## src/rtl/frame_minmax_tracker.sv

```systemverilog
// Streaming per-frame extrema: reduces every FRAME_LEN accepted samples to their max and min,
// then holds the pair on a valid/ready output until the consumer takes it.
//
// state | meaning
// IDLE  | no samples of a frame held, ready for the first one
// ACCUM | part of a frame accepted, folding further samples into max/min
// HOLD  | frame complete, result presented until taken; input stalled
module frame_minmax_tracker #(
    parameter int WIDTH     = 8,
    parameter int FRAME_LEN = 4
) (
    input  logic             clk,
    input  logic             rst_n,
    input  logic             in_valid,
    output logic             in_ready,
    input  logic [WIDTH-1:0] in_data,
    output logic             out_valid,
    input  logic             out_ready,
    output logic [WIDTH-1:0] out_max,
    output logic [WIDTH-1:0] out_min,
    output logic             busy
);

    localparam int CW = $clog2(FRAME_LEN + 1);
    localparam logic [CW-1:0] LAST = CW'(FRAME_LEN);

    typedef enum logic [1:0] {
        IDLE  = 2'd0,
        ACCUM = 2'd1,
        HOLD  = 2'd2
    } state_t;

    state_t           r_state;
    state_t           w_state_nxt;
    logic [CW-1:0]    r_count;
    logic [CW-1:0]    w_count_nxt;
    logic [CW-1:0]    w_count_inc;
    logic [WIDTH-1:0] r_max;
    logic [WIDTH-1:0] r_min;
    logic [WIDTH-1:0] w_max_nxt;
    logic [WIDTH-1:0] w_min_nxt;
    logic             w_accept;
    logic             w_take;

    // in_ready depends on registered state only, never on out_ready
    assign in_ready    = (r_state != HOLD);
    assign out_valid   = (r_state == HOLD);
    assign busy        = (r_state != IDLE);
    assign out_max     = r_max;
    assign out_min     = r_min;
    assign w_accept    = in_valid && in_ready;
    assign w_take      = out_valid && out_ready;
    assign w_count_inc = r_count + CW'(1);

    always_comb begin
        w_state_nxt = r_state;
        w_count_nxt = r_count;
        w_max_nxt   = r_max;
        w_min_nxt   = r_min;
        case (r_state)
            IDLE: begin
                if (w_accept) begin
                    w_max_nxt   = in_data;
                    w_min_nxt   = in_data;
                    w_count_nxt = CW'(1);
                    w_state_nxt = (FRAME_LEN == 1) ? HOLD : ACCUM;
                end
            end
            ACCUM: begin
                if (w_accept) begin
                    if (in_data > r_max) w_max_nxt = in_data;
                    if (in_data < r_min) w_min_nxt = in_data;
                    w_count_nxt = w_count_inc;
                    if (w_count_inc == LAST) w_state_nxt = HOLD;
                end
            end
            HOLD: begin
                if (w_take) begin
                    w_state_nxt = IDLE;
                    w_count_nxt = '0;
                end
            end
            default: begin
                w_state_nxt = IDLE;
                w_count_nxt = '0;
            end
        endcase
    end

    always_ff @(posedge clk or negedge rst_n) begin
        if (!rst_n) begin
            r_state <= IDLE;
            r_count <= '0;
            r_max   <= '0;
            r_min   <= '0;
        end else begin
            r_state <= w_state_nxt;
            r_count <= w_count_nxt;
            r_max   <= w_max_nxt;
            r_min   <= w_min_nxt;
        end
    end

endmodule

```

## config.mk

```make
export PLATFORM = ihp-sg13g2
export DESIGN_NAME = frame_minmax_tracker
export DESIGN_NICKNAME = d
export VERILOG_FILES = /design/src/rtl/frame_minmax_tracker.sv
export SDC_FILE = /design/constraint.sdc
export NUM_CORES = 1
export LEC_CHECK = 0
export BUFFER_PORTS_ARGS = -buffer_cell sg13g2_buf_2
export CAP_MARGIN = 10
export CORE_MARGIN = 35
export CORE_UTILIZATION = 54
export DETAILED_ROUTE_END_ITERATION = 8
export PLACE_DENSITY = 0.81
export SYNTH_ARGS = -nofsm -noshare
export SYNTH_HDL_FRONTEND = slang
export SYNTH_SLANG_ARGS = --single-unit
```

## constraint.sdc

```tcl
create_clock -name clk -period 1.86 [get_ports clk]
set_clock_uncertainty 0.15 [all_clocks]
set_input_delay 0.186 -clock clk [delete_from_list [all_inputs] [get_ports clk]]
set_output_delay 0.186 -clock clk [all_outputs]
set_load 0.005 [all_outputs]
```

==> results of run 1 <==
==> final cells by class <==
class / count / area [µm²]
Timing Repair Buffer: 36 / 316
Fill cell: 172 / 1060
Multi-Input combinational cell: 92 / 1030
Clock buffer: 5 / 45.4
Inverter: 13 / 70.8
Sequential cell: 21 / 1030
Clock inverter: 3 / 16.3
==> how the worst max path moves through the flow <==
stage,start,to,cells past startpoint
after floorplan,out_max[7]$_DFFE_PN0P_,out_max[3]$_DFFE_PN0P_,7
after global placement,in_data[7],out_max[7]$_DFFE_PN0P_,8
after detailed placement,in_data[7],out_max[0]$_DFFE_PN0P_,8
after CTS,out_max[7]$_DFFE_PN0P_,out_max[1]$_DFFE_PN0P_,7
after global routing,out_max[7]$_DFFE_PN0P_,out_max[2]$_DFFE_PN0P_,7
final,out_max[7]$_DFFE_PN0P_,out_max[1]$_DFFE_PN0P_,7
==> logic make-up after synthesis <==
| group | synth area share [%] |
|---|---|
| compound gates | 13.1 |
| flops | 47.8 |
| xor+xnor | 2.70 |
| simple gates | 18.6 |
| buf+inv | 4.30 |
| mux | 13.5 |
==> cells in the mapped netlist (all sizes together) <==
| library cell | n |
|---|---|
| a21oi | 5 |
| a221oi | 3 |
| a22oi | 4 |
| and3 | 1 |
| buf | 2 |
| dfrbpq | 21 |
| inv | 13 |
| mux2 | 16 |
| nand2 | 12 |
| nand2b | 7 |
| nand3 | 2 |
| nand4 | 4 |
| nor2 | 5 |
| nor2b | 6 |
| nor3 | 2 |
| nor4 | 3 |
| o21ai | 16 |
| or2 | 2 |
| xnor2 | 3 |
| xor2 | 1 |
==> critical path, delay by kind of cell (launching register included) <==
family / cells / cell delay, ps
AND/OR/NAND/NOR: 3 / 450
buffers and inverters: 1 / 180
AO/OA/AOI/OAI: 2 / 240
multiplexers: 1 / 190
flip-flops: 1 / 230
==> power by group through the flow <==
| stage | clock network, mW | logic, mW | registers, mW |
|---|---|---|---|
| floorplan | 0 | 0.424 | 1.03 |
| global placement | 0 | 0.646 | 1.05 |
| detailed placement | 0 | 0.670 | 1.06 |
| CTS | 0.160 | 0.671 | 1.05 |
| global route | 0.175 | 0.728 | 1.08 |
| finish | 0.156 | 0.653 | 1.05 |
==> cells in the final DEF (no fill, tap or decap) <==
cell type  instances
xnor2_1            3
nand2b_1           7
nand3_1            2
a21oi_2            1
nor4_1             2
a21oi_1            4
nor2_1             5
mux2_1            16
or2_1              2
xor2_1             1
nand2_1           12
inv_1             16
nor3_1             2
and3_1             1
a22oi_1            4
nand4_1            4
a221oi_1           3
dfrbpq_1          21
nor2b_1            5
o21ai_1           16
nor2b_2            1
buf_1              6
buf_2             35
nor4_2             1
==> state kept, by name (all words and copies together), names as in the netlist <==
| register | flops |
|---|---|
| r_state | 2 |
| out_min | 8 |
| r_count | 3 |
| out_max | 8 |
==> stage by stage <==
step / setup slack, ps / total power [mW] / util [%]
floorplan: 513 / 1.45 / -
global placement: 356 / 1.69 / 68.6
detailed placement: 295 / 1.73 / 68.6
CTS: 346 / 1.88 / 70.3
global route: 217 / 1.98 / 70.3
finish: 325 / 1.86 / 70.3
==> metal layers <==
layer	vias up	track usage, %	part of all wire (%)
Metal2	460	9.43	56
Metal4	2	0	2.3
Metal5	-	0	0.064
Metal3	29	5.56	42
Metal1	548	-	-
==> metrics, run 1 <==
H-tree levels 2; PwrDens 743 nW/µm²; CP startpoint kind flop; vias in the first global route 1031; most area-hungry cell type in the Yosys netlist dfrbpq_1; post-route cell area 2510 µm²; final hold slack 47.6 ps; synthesized area 2150 µm²; synth unique cells 24; total track usage 3.65%; Hold-fix buffers, CTS 0; CP Cell Sequence nor2b_1 > nor4_2 > and3_1 > o21ai_1 > a221oi_1 > buf_1 > mux2_1; post-synth top area share 47.8%; Crit-path slowest cell dfrbpq_1; Tap Count 0; Iter 0 DRT Violations 79; io pins 31; Initial Utilization 60.4%; Core ar. 3570 µm²; Max transition margin 90.7%; sequential power share 56.6%; TNS Setup 0 ps; first-pass GRT wire length 7.08 mm; Metal3 routed WL 1.98 mm; root cell of the clock tree buf_2; period utilization 82.5%; number of synthesized register bits 21; max-fanout violation count 0; syn_area_per_cell 16.8 µm²; LEAKAGE 80.1 nW; Critical Path RT 1790 ps; sw frac 28.4%; FF-to-FF End out_max[1]$_DFFE_PN0P_; buffers added on ports 30; largest net degree at the start of global routing 9; Routed WL 4.70 mm; CP arrival 1470 ps; DP Wirelength 3.91 mm; layout overhead on the synthesized area 16.5%; Nets 181; Reg clk slew, reported paths 60 ps; reg-to-reg critical path startpoint out_max[7]$_DFFE_PN0P_; Hold Path Class input pin to flop; CTS Buf Count 5; Die X 133 µm; # placed instances 162; maximum vdd drop 6.34 mV; Hold Startpoint in_valid; post-CTS setup buffer count 0; fin crit period 1530 ps; placed cell area 2450 µm²; Die H 133 µm; clk sink count 21; Net Sw Power 0.529 mW; Ant. Diodes 0; Vias 1039; DR WL Metal4 108 µm; register area share after synthesis 47.8%; GRT overflow 0; Endpoint, Worst Hold r_state[0]$_DFFE_PN0P_; fin. max-slew vios 0; P_int 1.33 mW; final-report hold violation count 0; initial antenna violation count 0; Hold Path Stages 3; DRC 0; antenna viol nets, final 0; CP Capture Type flop; Logic pwr share 35.0%; WL Metal2 2.61 mm; Setup-failing EPs final 0; slowest stage delay, CP 230 ps; Max-cap violations 0; RSZ-0062 raised after global routing no; drt pass-1 iters 4; YS warnings 1; gpl congestion 0.509; CTS Buffer Depth 2; worst skew pair latency 200 ps; f_max 652 MHz; Worst Path Max Fanout 4; worst reg-to-reg setup slack 330 ps; Clock power frac 8.4%; synthesized instance count 128; die area 17700 µm²; TritonCTS clock tree done; R2R depth 7; final std cells w/o fill 170; Setup CP Type flop to flop; cts repair resizes 0; drt wl/cell 27.7 µm; routed via count divided by cell count 6.11; share of cells above drive strength 1 22.4%; synth top area cells dfrbpq_1 48%, mux2_1 13%, o21ai_1 6.7%, nand2_1 4.0%, inv_1 3.3%; outcome finished clean; Synthesized Nets 140; row count 15; actual slew at the worst max-slew pin 233 ps
No activity file was read; power rests on OpenSTA's default activity.
==> run 2, diff against run 1 <==
==> constraint.sdc (replaced) <==
create_clock -name clk -period 1.5 [get_ports clk]
set_clock_uncertainty 0.15 [all_clocks]
set_input_delay 0.15 -clock clk [delete_from_list [all_inputs] [get_ports clk]]
set_output_delay 0.15 -clock clk [all_outputs]
set_load 0.005 [all_outputs]
==> run 2 against run 1 <==
Against the previous run: the run now ends with setup timing unresolved; cell count is 4.7% higher; global-route usage increased by 0.33 points; sequential share of layout area is 1.3 points lower; via count increased by 13%; setup slack worse by 340 ps; hold slack lost 26 ps; flip-flop and latch count is the same; utilization rose by 2.7 points; clock-buffer cell count is the same; register-to-register slack worse by 340 ps; non-clock buffer count up 8; first-iteration DRC count fell by 15%; critical path type unchanged; highest routed layer is now Metal4.
==> metrics, run 2 (synthesized netlist as in run 1, its figures left out) <==
outcome complete, but fails checks; violated checks setup timing; Hold Path Class input pin to flop; Die H 133 µm (unchanged); Max-cap violations 0 (unchanged); Vias 1171 (+13%); RSZ-0062 raised after global routing yes; Worst Path Max Fanout 4 (unchanged); Hold Startpoint in_data[4]; reg-to-reg critical path startpoint out_max[7]$_DFFE_PN0P_; buffers added on ports 30 (unchanged); Core ar. 3570 µm² (unchanged); PwrDens 928 nW/µm² (+25%); DRC 0 (unchanged); CP Capture Type flop; routed via count divided by cell count 6.58 (+7.6%); Worst Path Buf+Inv 3 (+2); Reg clk slew, reported paths 70 ps (about the same); Metal3 routed WL 2.17 mm (+9.8%); GRT overflow 0 (unchanged); worst skew pair latency 200 ps (about the same); total track usage 3.98% (+0.33 points); Routed WL 5.22 mm (+11%); CTS Buffer Depth 2 (unchanged); P_int 1.71 mW (+28%); drt pass-1 iters 4 (unchanged); WL Metal2 2.62 mm (+0.31%); Tap Count 0 (unchanged); sw frac 29.1% (+0.71 points); Final WS setup -18.1 ps (-343 ps); first-pass GRT wire length 7.63 mm (+7.7%); most common cell after layout, fill and taps aside buf_2; commonest non-fill, non-tap cells in the layout 37 x buf_2, 18 x dfrbpq_1, 16 x inv_1, 16 x mux2_1, 16 x o21ai_1; CTS Buf Count 5 (unchanged); sequential power share 54.1% (-2.5 points); actual slew at the worst max-slew pin 221 ps (-12.7 ps); Setup crit start out_max[7]$_DFFE_PN0P_; Die X 133 µm (unchanged); Setup-failing EPs final 5 (+5); Ant. Diodes 0 (unchanged); Iter 0 DRT Violations 67 (-15%); CP arrival 1450 ps (-20 ps); Clock power frac 8.1% (-0.3 points); LEAKAGE 76.8 nW (-4.1%); DR WL Metal4 425 µm (+290%); crit-path most repeated cell buf_1; Nets 189 (+4.4%); layout overhead on the synthesized area 21.0%; share of cells above drive strength 1 25.3% (+2.9 points); CP Cell Sequence nor2b_2 > nor4_2 > buf_1 > buf_1 > a21oi_1 > a221oi_1 > buf_2 > mux2_1; largest net degree at the start of global routing 9 (unchanged); die area 17700 µm² (unchanged); row count 15 (unchanged); clk sink count 21 (unchanged); H-tree levels 2 (unchanged); TritonCTS clock tree done; maximum vdd drop 5.12 mV (-19%); Critical Path RT 1430 ps (-360 ps); Top delay family on crit path buffers and inverters; Crit-path slowest cell dfrbpq_2; max-fanout violation count 0 (unchanged); drt wl/cell 29.3 µm (+6.0%); CP startpoint kind flop; f_max 659 MHz (+1.1%); Setup CP Type flop to flop; DP Wirelength 4.26 mm (+8.8%); root cell of the clock tree buf_2; fin. max-slew vios 0 (unchanged); TNS Setup -54.0 ps (-54.0 ps); period utilization 101% (+19 points); slowest stage delay, CP 220 ps (about the same); Max transition margin 91.2% (+0.50 points); final hold slack 21.7 ps (-25.9 ps); initial antenna violation count 0 (unchanged); vias in the first global route 1083 (+5.0%); antenna viol nets, final 0 (unchanged); Initial Utilization 60.4% (unchanged); gpl congestion 0.521 (+2.3%); Logic pwr share 37.8% (+2.8 points); io pins 31 (unchanged); Net Sw Power 0.703 mW (+33%); top layer in use Metal4; final-report hold violation count 0 (unchanged); fin crit period 1520 ps (-16.5 ps); Tot Pwr 2.42 mW (+30%)
==> run 2: layout make-up <==
type                            instances  area (µm²)
Sequential cell                        21        1030
Multi-Input combinational cell         92        1030
Fill cell                             163         962
Timing Repair Buffer                   44         403
Inverter                               13        70.8
Clock buffer                            5        45.4
Clock inverter                          3        16.3
==> run 2: timing repair <==
item / 4_1_cts / 5_1_grt
hold buffers: 0 / 1
pin swaps: 3 / 3
endpoints found under the setup margin: 8 / 8
setup buffers: 3 / 1
resized for setup: 4 / 2
hold endpoints to repair: 0 / 1
==> run 2: per-stage QoR <==
step	setup slack (ps)	cell area [µm²]	std cells	utilization, %
3_5_place_dp	-95.2	2480	165	69.7
3_3_place_gp	47.6	2480	165	69.7
5_1_grt	-105	2600	178	73.0
2_1_floorplan	153	2150	128	-
6_report	-18.1	2600	178	73.0
4_1_cts	-31.2	2570	176	72.2
==> run 2: final timing paths <==
| path | end | slack, ps | cells after the start |
|---|---|---|---|
| setup / recovery | out_max[0]$_DFFE_PN0P_ | -20 | 8 |
| hold / removal | out_min[4]$_DFFE_PN0P_ | 20 | 2 |
| min in group asynchronous | out_min[4]$_DFFE_PN0P_ | 50 | 1 |
| hold reg to reg | out_min[0]$_DFFE_PN0P_ | 190 | 1 |
| setup reg to reg | out_max[0]$_DFFE_PN0P_ | -20 | 8 |
| max in group asynchronous | r_state[1]$_DFFE_PN0P_ | 850 | 2 |
==> run 2: power groups by stage <==
stage	logic (mW)	clock network [mW]	registers, mW
4_1_cts	0.916	0.203	1.30
6_report	0.912	0.197	1.31
3_5_place_dp	0.886	0	1.31
5_1_grt	1.01	0.220	1.33
3_3_place_gp	0.836	0	1.30
2_1_floorplan	0.525	0	1.27
==> run 2: metal layers <==
layer	vias up	track usage, %
Metal2	541	10.3
Metal3	67	5.90
Metal5	-	0
Metal1	563	-
Metal4	0	0.201
==> run 3, diff against run 2 <==
--- a/config.mk
+++ b/config.mk
@@ -7,10 +7,10 @@
 export LEC_CHECK = 0
 export BUFFER_PORTS_ARGS = -buffer_cell sg13g2_buf_2
 export CAP_MARGIN = 10
-export CORE_MARGIN = 35
 export CORE_UTILIZATION = 54
 export DETAILED_ROUTE_END_ITERATION = 8
 export PLACE_DENSITY = 0.81
+export RECOVER_POWER = 25
 export SYNTH_ARGS = -nofsm -noshare
 export SYNTH_HDL_FRONTEND = slang
 export SYNTH_SLANG_ARGS = --single-unit
==> constraint.sdc (replaced) <==
create_clock -name clk -period 1.5 [get_ports clk]
set_clock_uncertainty 0.15 [all_clocks]
set_input_delay 0.075 -clock clk [delete_from_list [all_inputs] [get_ports clk]]
set_output_delay 0.075 -clock clk [all_outputs]
set_load 0.005 [all_outputs]
==> run 3 against run 2 <==
Against the previous run: the run now ends clean; non-clock buffer count is 5 higher; cell count is 2.8% higher; maximum frequency is 2.3% higher; combinational power is 5.7% lower; global-route usage is 2.7 points higher; clock-buffer cell count stayed put; die area is 46% lower.
==> metrics, run 3 (synthesized netlist as in run 1, its figures left out) <==
outcome finished clean; final hold slack 185 ps (+163 ps); Setup-failing EPs final 0 (-5); final-report hold violation count 0 (unchanged); row count 16 (+1); PwrDens 865 nW/µm² (-6.7%); Core ar. 3770 µm² (+5.9%); fin crit period 1480 ps (-34.3 ps); final std cells w/o fill 183 (+2.8%); CP Capture Type flop; layout overhead on the synthesized area 26.0%; CP startpoint kind flop; Die X 98.1 µm (-26%); worst skew pair latency 200 ps (about the same); worst reg-to-reg setup slack 20 ps (+30 ps); Metal4 Usage GRT 0% (-0.20 points); f_max 674 MHz (+2.3%); routed via count divided by cell count 5.78 (-12%); total track usage 6.65% (+2.7 points); CTS Buf Count 5 (unchanged); Iter 0 DRT Violations 58 (-13%); root cell of the clock tree buf_2; H-tree levels 2 (unchanged); Worst Path Buf+Inv 1 (-2); CP arrival 1420 ps (-30 ps); max-fanout violation count 0 (unchanged); initial antenna violation count 0 (unchanged); Worst Path Max Fanout 8 (+4); actual slew at the worst max-slew pin 219 ps (-1.03 ps); share of cells above drive strength 1 17.5% (-7.8 points); Critical Path RT 1440 ps (about the same); register area 1030 µm² (-0.35%); die area 9630 µm² (-46%); Ant. Diodes 0 (unchanged); filler cell count 189 (+16%); gpl congestion 0.525 (+0.79%); GRT overflow 0 (unchanged); gr busiest metal Metal2; DRC 0 (unchanged); Crit-path slowest cell dfrbpq_2; maximum vdd drop 7.67 mV (+50%); most common cell after layout, fill and taps aside buf_2; Reg clk slew, reported paths 60 ps (about the same); Tot Pwr 2.35 mW (-2.9%); LEAKAGE 82.6 nW (+7.6%); GR Layer Usage Metal3 9.67% (+3.8 points); DP Wirelength 3.13 mm (-27%); CTS Buffer Depth 2 (unchanged); Tap Count 0 (unchanged); period utilization 98.9% (-2.3 points); Setup CP Type flop to flop; slowest stage delay, CP 200 ps (-20 ps); TritonCTS clock tree done; Nets 194 (+2.6%); clk sink count 21 (unchanged); Max-cap violations 0 (unchanged); Routed WL 4.30 mm (-18%); buffers added on ports 30 (unchanged); RSZ-0062 raised after global routing yes; largest net degree at the start of global routing 9 (unchanged); drt wl/cell 23.5 µm (-20%); drt pass-1 iters 4 (unchanged); Max transition margin 91.2% (about the same); fin. max-slew vios 0 (unchanged); Hold Path Class flop to flop; commonest non-fill, non-tap cells in the layout 26 x buf_2, 20 x dfrbpq_1, 16 x inv_1, 16 x mux2_1, 16 x o21ai_1; GR Util Metal2 18.0% (+7.7 points); Initial Utilization 57.0% (-3.3 points); vias in the first global route 1121 (+3.5%); Die H 98.1 µm (-26%); Vias 1057 (-9.7%); area occupied by multi-input gates 1030 µm² (-0.35%); io pins 31 (unchanged); CP Cell Sequence xor2_1 > nor4_2 > and3_1 > o21ai_1 > a221oi_1 > buf_4 > mux2_1; # placed instances 162 (-1.8%); first-pass GRT wire length 6.75 mm (-12%); antenna viol nets, final 0 (unchanged); final core occ 71.8% (-1.2 points); Top delay family on crit path simple AND/OR/NAND/NOR gates
run 3: cell count changes in the layout (fill, tap and decap cells not counted):
| cell | previous run | this run |
|---|---|---|
| buf_1 | 10 | 15 |
| buf_2 | 37 | 26 |
| buf_4 | 0 | 1 |
| dfrbpq_1 | 18 | 20 |
| dfrbpq_2 | 3 | 1 |
| dlygate4sd3_1 | 1 | 11 |
| nor2b_1 | 4 | 5 |
| nor2b_2 | 2 | 1 |
run 3: per-layer routing:
layer / part of all wire (%) / routed length [µm]
Metal2: 57 / 2430
Metal3: 42 / 1810
Metal4: 1.4 / 59
Metal5: 0 / 0
run 3: worst paths after layout:
check	from	end	depth (start not counted)
hold reg to reg	out_min[2]$_DFFE_PN0P_	out_min[2]$_DFFE_PN0P_	1
hold / removal	out_min[2]$_DFFE_PN0P_	out_min[2]$_DFFE_PN0P_	1
setup reg to reg	out_max[6]$_DFFE_PN0P_	out_max[5]$_DFFE_PN0P_	7
setup / recovery	out_max[6]$_DFFE_PN0P_	out_max[5]$_DFFE_PN0P_	7
max in group asynchronous	rst_n	out_min[2]$_DFFE_PN0P_	3
min in group asynchronous	rst_n	out_max[6]$_DFFE_PN0P_	2
run 3: worst reg2reg max path: stages (launching register included):
cell      delay [ps]
dfrbpq_2         200
xor2_1           110
nor4_2           170
and3_1           170
o21ai_1           60
a221oi_1         160
buf_4            170
mux2_1           180
run 3: final cells by class:
cell class,count,area share [%]
flip-flops and latches,21,38.0
multi-input cells,92,38.0
repair buffers,49,19.1
inverters,13,2.61
clock buffers,5,1.67
clock inverters,3,0.602
run 3: metrics by stage:
step	area [µm²]	worst slack [ps]	setup TNS, ps
after floorplan	2150	153	0
after global placement	2450	83.2	0
after detailed placement	2450	24.5	0
after CTS	2690	7.53	0
after global routing	2710	-54.6	-307
final	2710	16.2	0
run 3: timing repair:
| action | in CTS | in global routing |
|---|---|---|
| endpoints found under the setup margin | 0 | 15 |
| hold buffers | 11 | 0 |
| resized for setup | 0 | 2 |
| setup buffers | 0 | 2 |
| hold endpoints to repair | 25 | 0 |
run 3: power breakdown:
group | internal (mW) | switching (mW)
Clock | 0.0726 | 0.125
Combinational | 0.495 | 0.365
Sequential | 1.12 | 0.166
